[config.mk]
export PLATFORM = asap7
export DESIGN_NAME = seq_divider16_flat
export DESIGN_NICKNAME = d
export VERILOG_FILES = /design/src/rtl/arith_pkg.sv /design/src/rtl/seq_divider16_if.sv /design/src/rtl/seq_divider16_div_step.sv /design/src/rtl/seq_divider16.sv /design/src/flat_wrapper.sv
export SDC_FILE = /design/constraint.sdc
export NUM_CORES = 1
export LEC_CHECK = 0
export BUFFER_PORTS_ARGS = -buffer_cell BUFx2_ASAP7_75t_R
export CAP_MARGIN = 25
export CORE_MARGIN = 2
export CORE_UTILIZATION = 45
export CORNER = TC
export DETAILED_ROUTE_END_ITERATION = 12
export HOLD_SLACK_MARGIN = 2.0
export PLACE_DENSITY = 0.77
export SYNTH_ARGS = -nofsm -noshare
export SYNTH_HDL_FRONTEND = slang
export SYNTH_SLANG_ARGS = --single-unit
[constraint.sdc]
# times in ps, capacitances in fF
create_clock -name clk -period 380 [get_ports clk]
set_input_delay 38 -clock clk [delete_from_list [all_inputs] [get_ports clk]]
set_output_delay 38 -clock clk [all_outputs]
set_load 0.5 [all_outputs]
[src/rtl/arith_pkg.sv]
// Shared arithmetic definitions for the sequential divider.
// Provides the default operand width and the divider control state type.
package arith_pkg;

  localparam int DIV_WIDTH = 16;

  typedef enum logic [1:0] {
    IDLE = 2'd0,
    RUN  = 2'd1,
    DONE = 2'd2
  } div_state_t;

endpackage

[src/rtl/seq_divider16_if.sv]
// Start/done handshake bundle for the sequential divider.
//   start, dividend, divisor : request and operands (master -> slave)
//   busy, done               : status (slave -> master)
//   quotient, remainder      : held result registers (slave -> master)
//   div_by_zero              : set with done when the divisor was 0
interface seq_divider16_if #(
  parameter int WIDTH = arith_pkg::DIV_WIDTH
);

  logic             start;
  logic [WIDTH-1:0] dividend;
  logic [WIDTH-1:0] divisor;
  logic             busy;
  logic             done;
  logic [WIDTH-1:0] quotient;
  logic [WIDTH-1:0] remainder;
  logic             div_by_zero;

  modport master (
    output start, dividend, divisor,
    input  busy, done, quotient, remainder, div_by_zero
  );

  modport slave (
    input  start, dividend, divisor,
    output busy, done, quotient, remainder, div_by_zero
  );

endinterface

[src/rtl/seq_divider16_div_step.sv]
// One combinational restoring-division step.
//   pr      : partial remainder entering the step
//   bit_in  : next dividend bit shifted into the remainder
//   dvs     : divisor
//   pr_next : partial remainder after the step
//   q_bit   : quotient bit produced by the step
module div_step #(
  parameter int WIDTH = 16
) (
  input  logic [WIDTH-1:0] pr,
  input  logic             bit_in,
  input  logic [WIDTH-1:0] dvs,
  output logic [WIDTH-1:0] pr_next,
  output logic             q_bit
);

  logic [WIDTH:0] t;

  assign t     = {pr, bit_in};
  assign q_bit = (t >= {1'b0, dvs});

  // When the subtract happens t < 2*dvs, so the true difference is below
  // dvs and fits in WIDTH bits; modulo-2^WIDTH subtraction is exact here.
  assign pr_next = q_bit ? (t[WIDTH-1:0] - dvs) : t[WIDTH-1:0];

endmodule

[src/rtl/seq_divider16.sv]
// Sequential unsigned restoring divider, one quotient bit per clock.
//   clk    : clock, rising edge
//   rst_n  : asynchronous active-low reset
//   bus    : slave side of the start/done handshake (operands in,
//            busy/done/quotient/remainder/div_by_zero out)
// A zero divisor skips RUN and completes on the accepting edge with
// quotient all ones, remainder = dividend and div_by_zero set.
module seq_divider16
  import arith_pkg::*;
#(
  parameter int WIDTH = DIV_WIDTH
) (
  input  logic           clk,
  input  logic           rst_n,
  seq_divider16_if.slave bus
);

  localparam int CNT_W = $clog2(WIDTH);

  div_state_t       state, state_next;
  logic [WIDTH-1:0] dq;
  logic [WIDTH-1:0] dvs;
  // The restoring step always leaves pr below dvs, so the top bit of the
  // WIDTH+1-bit remainder is always zero and is not stored.
  logic [WIDTH-1:0] pr;
  logic [WIDTH-1:0] pr_step;
  logic             q_bit;
  logic [CNT_W-1:0] cnt;
  logic [WIDTH-1:0] quotient;
  logic [WIDTH-1:0] remainder;
  logic             dbz;
  logic             zero_div;
  logic             last_step;

  assign zero_div  = (bus.divisor == '0);
  assign last_step = (cnt == '0);

  div_step #(.WIDTH(WIDTH)) u_step (
    .pr      (pr),
    .bit_in  (dq[WIDTH-1]),
    .dvs     (dvs),
    .pr_next (pr_step),
    .q_bit   (q_bit)
  );

  always_ff @(posedge clk or negedge rst_n) begin
    if (!rst_n) state <= IDLE;
    else        state <= state_next;
  end

  always_comb begin
    state_next = state;
    unique case (state)
      IDLE:    if (bus.start) state_next = zero_div ? DONE : RUN;
      RUN:     if (last_step) state_next = DONE;
      DONE:    state_next = IDLE;
      default: state_next = IDLE;
    endcase
  end

  always_ff @(posedge clk or negedge rst_n) begin
    if (!rst_n) begin
      dq        <= '0;
      dvs       <= '0;
      pr        <= '0;
      cnt       <= '0;
      quotient  <= '0;
      remainder <= '0;
      dbz       <= 1'b0;
    end else if (state == IDLE) begin
      if (bus.start) begin
        if (zero_div) begin
          quotient  <= '1;
          remainder <= bus.dividend;
          dbz       <= 1'b1;
        end else begin
          dq  <= bus.dividend;
          dvs <= bus.divisor;
          pr  <= '0;
          cnt <= CNT_W'(WIDTH - 1);
        end
      end
    end else if (state == RUN) begin
      pr <= pr_step;
      dq <= {dq[WIDTH-2:0], q_bit};
      if (last_step) begin
        quotient  <= {dq[WIDTH-2:0], q_bit};
        remainder <= pr_step;
        dbz       <= 1'b0;
      end else begin
        cnt <= cnt - 1'b1;
      end
    end
  end

  // Status decodes straight from the state register; no start-to-output path.
  assign bus.busy        = (state != IDLE);
  assign bus.done        = (state == DONE);
  assign bus.quotient    = quotient;
  assign bus.remainder   = remainder;
  assign bus.div_by_zero = dbz;

endmodule

[src/flat_wrapper.sv]
// flat-port wrapper written by rule: the top's interface ports become plain ports
module seq_divider16_flat import arith_pkg::*;
#(
  parameter int WIDTH = DIV_WIDTH
)
  (clk, rst_n, bus_start, bus_dividend, bus_divisor, bus_busy, bus_done, bus_quotient, bus_remainder, bus_div_by_zero);
  seq_divider16_if #(.WIDTH(WIDTH)) bus_i ();
  input  logic clk;
  input  logic rst_n;
  input wire logic [$bits(bus_i.start)-1:0] bus_start;
  input wire logic [$bits(bus_i.dividend)-1:0] bus_dividend;
  input wire logic [$bits(bus_i.divisor)-1:0] bus_divisor;
  output wire logic [$bits(bus_i.busy)-1:0] bus_busy;
  output wire logic [$bits(bus_i.done)-1:0] bus_done;
  output wire logic [$bits(bus_i.quotient)-1:0] bus_quotient;
  output wire logic [$bits(bus_i.remainder)-1:0] bus_remainder;
  output wire logic [$bits(bus_i.div_by_zero)-1:0] bus_div_by_zero;
  assign bus_i.start = bus_start;
  assign bus_i.dividend = bus_dividend;
  assign bus_i.divisor = bus_divisor;
  assign bus_busy = bus_i.busy;
  assign bus_done = bus_i.done;
  assign bus_quotient = bus_i.quotient;
  assign bus_remainder = bus_i.remainder;
  assign bus_div_by_zero = bus_i.div_by_zero;
  seq_divider16 #(.WIDTH(WIDTH)) u_core (.clk(clk), .rst_n(rst_n), .bus(bus_i));
endmodule
[Word level (Yosys, flattened, before mapping)]
Cells that the tools add are included.
Word-level totals
  input bits: 35
  register bits after elaboration: 87
  output and inout bits: 35
  logic and storage cells: 63
Cells by class
  order comparisons: 1
  multiplexer cells: 33
  reductions and logical operators: 11
  add/subtract/negate cells: 2
  bitwise gates (word level): 1
  eq/ne operators: 7
Operators by type and width (count)
  two-way mux 16 bit: 19
  two-way mux 4 bit: 5
  >= comparator 17 x 16 -> 1 bit: 1
  logical NOT 16 bit: 1
  subtractor 16 bit: 1
  AND reduction 4 bit: 2
  two-way mux 2 bit: 3
  inequality test 2 bit, second input constant: 3
  AND reduction 3 bit: 2
  nonzero test 2 bit: 3
  two-way mux 1 bit: 5
  logical NOT 4 bit: 1
  inequality test 2 x 1 -> 1 bit, second input constant: 2
  case mux 2 bit (2 select lines): 1
  subtractor 4 x 1 -> 4 bit, second input constant: 1
  == test 2 x 1 -> 1 bit, second input constant: 1
  == test 2 bit, second input constant: 1
  logical NOT 2 bit: 1
  AND reduction 2 bit: 1
  inverter 1 bit: 1

[Logic depth before layout (Yosys ltp)]
  word-level depth: 5
  depth in mapped cells: 10

[Hierarchy]
A second synthesis with hierarchy kept.
Unflattened totals
  cells, all modules: 564
  area total of the unflattened synthesis: 81.458 um^2
By module, submodules not included
  seq_divider16: cells an instance 403, sequential area each 32.980 um^2, instances 1, area an instance 62.650 um^2
  div_step: cells an instance 161, sequential area each 0.000 um^2, instances 1, area an instance 18.808 um^2

[Worst setup path after synthesis]
No wires, ideal clock.
  path type: reg-to-reg
  start point: register u_core.dvs[0]
  end point: register u_core.remainder[14], in the netlist u_core.bus.remainder[14]
  stages on the path, launching flop included: 11
  slack: 23.8 ps
  setup time: 8.5 ps
  arrival time: 347.7 ps
  data required time: 371.5 ps
  buffers on the path: 0
  path through: DFFASRHQNx1 > INVx1 > AND2x2 > FAx1 > MAJx2 > OA211x2 > OA21x2 > OA211x2 > OR3x1 > AO31x2 > OA22x2
On the way
  longest elaborated chain between the ends: 5
  elaborated cells between the ends (all ways): 6
RTL lines
  start: declaration: RTL line seq_divider16.sv:22  | logic [WIDTH-1:0] dvs;
  start signal: assignment: RTL line seq_divider16.sv:78  | dvs <= bus.divisor;
  subtractor 16 bit / >= comparator 17 x 16 -> 1 bit (equally long branches): RTL line seq_divider16_div_step.sv:24, seq_divider16_div_step.sv:20
  two-way mux 16 bit (*): RTL line seq_divider16_div_step.sv:24  | assign pr_next = q_bit ? (t[WIDTH-1:0] - dvs) : t[WIDTH-1:0];
  two-way mux 16 bit (*): RTL line seq_divider16.sv:86  | if (last_step) begin
  two-way mux 16 bit (*): RTL line seq_divider16.sv:83  | end else if (state == RUN) begin
  two-way mux 16 bit (*): RTL line seq_divider16.sv:70  | end else if (state == IDLE) begin
  end signal: assignment: RTL line seq_divider16.sv:74  | remainder <= bus.dividend;
  end signal: assignment: RTL line seq_divider16.sv:88  | remainder <= pr_step;
  end: declaration: RTL line seq_divider16.sv:30  | logic [WIDTH-1:0] remainder;
Mark *: on every way between the ends. The rest lies on a longest branch, timed or not. The select of a mux whose other input is x is not followed.
A chain may end at the register's enable or synchronous reset.

[Final worst setup path]
  start point: register u_core.pr[10]
  end point: register u_core.remainder[15], in the netlist u_core.bus.remainder[15]
On the way
  longest elaborated chain between the ends: 5
  elaborated cells between the ends (all ways): 6
RTL lines
  start: declaration: RTL line seq_divider16.sv:25  | logic [WIDTH-1:0] pr;
  start signal: assignment: RTL line seq_divider16.sv:84  | pr <= pr_step;
  subtractor 16 bit / >= comparator 17 x 16 -> 1 bit (equally long branches): RTL line seq_divider16_div_step.sv:24, seq_divider16_div_step.sv:20
  two-way mux 16 bit (*): RTL line seq_divider16_div_step.sv:24
  two-way mux 16 bit (*): RTL line seq_divider16.sv:86
  two-way mux 16 bit (*): RTL line seq_divider16.sv:83
  two-way mux 16 bit (*): RTL line seq_divider16.sv:70
Marks and branches as above.

==> metrics.md <==
| Metric | Value |
|---|---|
| Hpwl dp | `1400 um` |
| RR Endpoint | `u_core.bus.remainder[15]$_DFFE_PN0P_` |
| Largest net degree at the start of global routing | `52` |
| Worst reg-to-reg path cell count | `9` |
| H-tree levels | `3` |
| Share of layout cells above drive strength 1 | `0.359` |
| Crit. Startpoint | `u_core.pr[10]$_DFFE_PN0P_` |
| Starting density of the core | `0.461` |
| ANT nets after route | `0` |
| Average wire per standard cell | `2.21 um` |
| Crit path max fanout | `36` |
| Vias per inst | `7.08` |
| CP startpoint kind | `register` |
| Setup TNS | `0 ps` |
| Via count | `5,890` |
| Post-route setup slack | `9.41 ps` |
| Outcome | `finished clean` |
| Setup CP Type | `reg -> reg` |
| Post-place setup slack | `17.3 ps` |
| Final Hold Vio Count | `0` |
| Die Height | `17.2 um` |
| Input/output buffers | `69` |
| Clock Sinks | `87` |
| Clock-pin slew on the worst setup and hold paths | `27 ps` |
| Worst rel slew slack | `0.404` |
| Hold slack | `5.76 ps` |
| Post-Synthesis Cells | `552` |
| Die area | `297 um2` |
| Top Ports | `70` |
| Layout area overhead | `18.7%` |
| CP arrival | `423 ps` |
| Synth Cell Area | `78.8 um2` |
| Final Cycle Share | `0.975` |
| Lkg Pwr | `65.2 nW` |
| Core area | `171 um2` |
| Max Cap Viol | `0` |
| Flop2flop setup slack | `9 ps` |
| Root Buffer | `BUFx4` |
| Remaining DRCs | `0` |
| Netlist cell types | `42` |
| First-pass GRT wire length | `2870 um` |
| Die Wd | `17.2 um` |
| Yosys warning count | `1` |
| Worst path required time | `432 ps` |
| Filler Cell Count | `837` |
| Syn avg cell area | `0.143 um2` |
| Skew-Pair Late Insertion Delay | `69 ps` |
| Number of global-route vias before repair | `5,354` |
| CP Capture Type | `register` |
| Worst r2r src | `u_core.pr[10]$_DFFE_PN0P_` |
| 1st-iter DRT viols | `226` |
| Post-synthesis sequential area ratio | `0.419` |
| Max Fclk | `2.70 GHz` |
| Post-Route WL | `1840 um` |
| Unrepaired setup endpoints after global routing | `false` |
| Post-cts sizing count | `0` |
| Clock Skew | `6.04 ps` |
| Pins Over Slew Limit | `0` |
| Drt pass-1 iters | `3` |
| GRT overflow | `0` |
| CTS Buf Count | `9` |
| # rows | `48` |
| Power Density | `21,600 nW/um2` |
| CP endpoint | `u_core.bus.remainder[15]$_DFFE_PN0P_` |
| Min-Delay Path Class | `in -> reg` |
| Final #Nets | `767` |
| VDD IR max | `5680 uV` |
| Gr usage total | `0.0744` |
| Slew @ Worst Pin | `191 ps` |
| Yosys reg bits | `87` |
| Ant diodes | `0` |
| Clock Path Buffers | `2` |
| TritonCTS clock tree | `done` |
| Final setup fails | `0` |
| Final min period | `371 ps` |
| Gpl congestion | `0.579` |
==> worst min-delay path by stage <==
stage                                            start  slack (ps)  cells past startpoint                                 end
floorplan                                        rst_n          17                      0  u_core.bus.div_by_zero$_DFFE_PN0P_
CTS                                     bus_divisor[1]           4                      3           u_core.dvs[1]$_DFFE_PN0P_
global route                            bus_divisor[7]           2                      3           u_core.dvs[7]$_DFFE_PN0P_
global placement    u_core.bus.quotient[5]$_DFFE_PN0P_          58                      1  u_core.bus.quotient[5]$_DFFE_PN0P_
finish                                  bus_divisor[1]           6                      3           u_core.dvs[1]$_DFFE_PN0P_
detailed placement  u_core.bus.quotient[2]$_DFFE_PN0P_          59                      1  u_core.bus.quotient[2]$_DFFE_PN0P_
==> cell usage in the layout (no fill, tap or decap), types with 2 or more instances in the layout <==
cell         synthesis  routed
BUFx2               23      89
DFFASRHQNx1         87      87
TIEHIx1              1      87
INVx1               61      61
AO21x1              42      42
NAND2x1             38      38
AOI21x1             34      34
NOR2x1              29      29
AND2x2              28      28
OA211x2             28      28
AND3x1              26      26
OA21x2              21      21
XNOR2x2             21      21
BUFx3                4      19
OR2x2               13      13
AO32x1              13      13
AO22x1              10      10
OAI21x1             10      10
BUFx4                0       9
OR3x1                8       8
OR4x1                6       6
AO31x2               6       6
XOR2x2               5       5
AO221x1              5       5
OA22x2               4       4
OAI22x1              4       4
AND4x1               3       3
MAJx2                3       3
INVx4                0       3
BUFx6f               1       3
INVx2                2       2
NAND3x1              2       2
AOI211x1             2       2
XNOR2x1              2       2
==> kinds of logic (layout without fill, tap and decap cells) <==
kind of cell	Yosys count	in the layout	share of synthesized area
AO/OA/AOI/OAI	183	183	0.270
flip-flops	87	87	0.419
XOR/XNOR	28	28	0.0574
other	1	87	0.000555
AND/OR/NAND/NOR	157	157	0.182
adder cells (fa/ha/maj)	4	4	0.00759
buffers and inverters	92	190	0.0638
==> synthesized netlist by cell type (all sizes together) <==
cell / count / area share
OR3: 8 / 0.0089
NAND2: 39 / 0.044
NOR3: 1 / 0.0020
AOI221: 1 / 0.0026
MAJ: 3 / 0.0050
AO31: 6 / 0.018
AO22: 11 / 0.019
XOR2: 5 / 0.010
AO32: 13 / 0.019
AND3: 27 / 0.031
OA211: 28 / 0.041
OAI22: 4 / 0.0074
AO221: 5 / 0.0093
INV: 64 / 0.036
AND2: 28 / 0.031
OA21: 21 / 0.027
NAND3: 2 / 0.0041
OAI21: 10 / 0.015
FA: 1 / 0.0026
XNOR2: 23 / 0.047
DFFASRHQN: 87 / 0.42
AO21: 43 / 0.048
AOI211: 2 / 0.0044
NOR2: 30 / 0.034
AND4: 3 / 0.0039
OA222: 1 / 0.0022
AOI21: 34 / 0.050
OR4: 6 / 0.0078
BUF: 28 / 0.028
OA22: 4 / 0.0074
TIEHI: 1 / 0.00056
OR2: 13 / 0.014
==> per-layer routing <==
metal	share of wire	wire length, um	GRT usage
M2	0.37	686	0.170
M3	0.51	932	0.152
M4	0.10	186	0.0222
M5	0.017	32	0.0157
M6	0	0	0
M7	0	0	0
==> where the power goes <==
group          internal [mW]  total (mW)  leakage [nW]  switching [mW]
Combinational          0.667        1.28          47.4           0.618
Sequential             0.455       0.574          15.8           0.119
Clock                 0.0617       0.163          1.98           0.101
Total                   1.18        2.02          65.2           0.837
==> worst max-delay path, stage by stage (launching register included) <==
cell         delay [ps]
DFFASRHQNx1          81
XNOR2x2              48
AND2x2               24
AO32x1               33
AOI221x1             25
OAI21x1              18
BUFx6f               36
OR2x2                40
OAI22x1              20
OA22x2               26
==> through the flow <==
stage	total power, mW	utilization	area [um2]	instances
after floorplan	1.65	-	82.6	638
after global placement	1.84	0.529	90.3	797
after detailed placement	1.86	0.529	90.3	797
after CTS	2.02	0.548	93.5	831
after global routing	2.09	0.548	93.6	832
final	2.02	0.548	93.6	832
==> registers in the layout, indices dropped and copies added (netlist names) <==
register and flops:
u_core.bus.quotient 16, u_core.bus.remainder 16, u_core.dq 16, u_core.dvs 16
u_core.pr 16, u_core.cnt 4, u_core.state 2, u_core.bus.div_by_zero 1
==> cell type report <==
cell class              count  area, um2  share of cell area
well taps                  96       2.80              0.0299
multi-input cells         372       40.8               0.435
inverters                  64       2.86              0.0305
clock buffers              11       1.17              0.0125
tie cells                  87       3.81              0.0407
clock inverters             5      0.700             0.00748
repair buffers            110       8.51              0.0910
flip-flops and latches     87       33.0               0.352
==> repair_timing <==
action                                  in CTS  in global routing
hold endpoints to repair                    28                  1
endpoints found under the setup margin       0                  0
hold buffers                                18                  1
setup buffers                                0                  0
(Power assumes the default switching activity.)
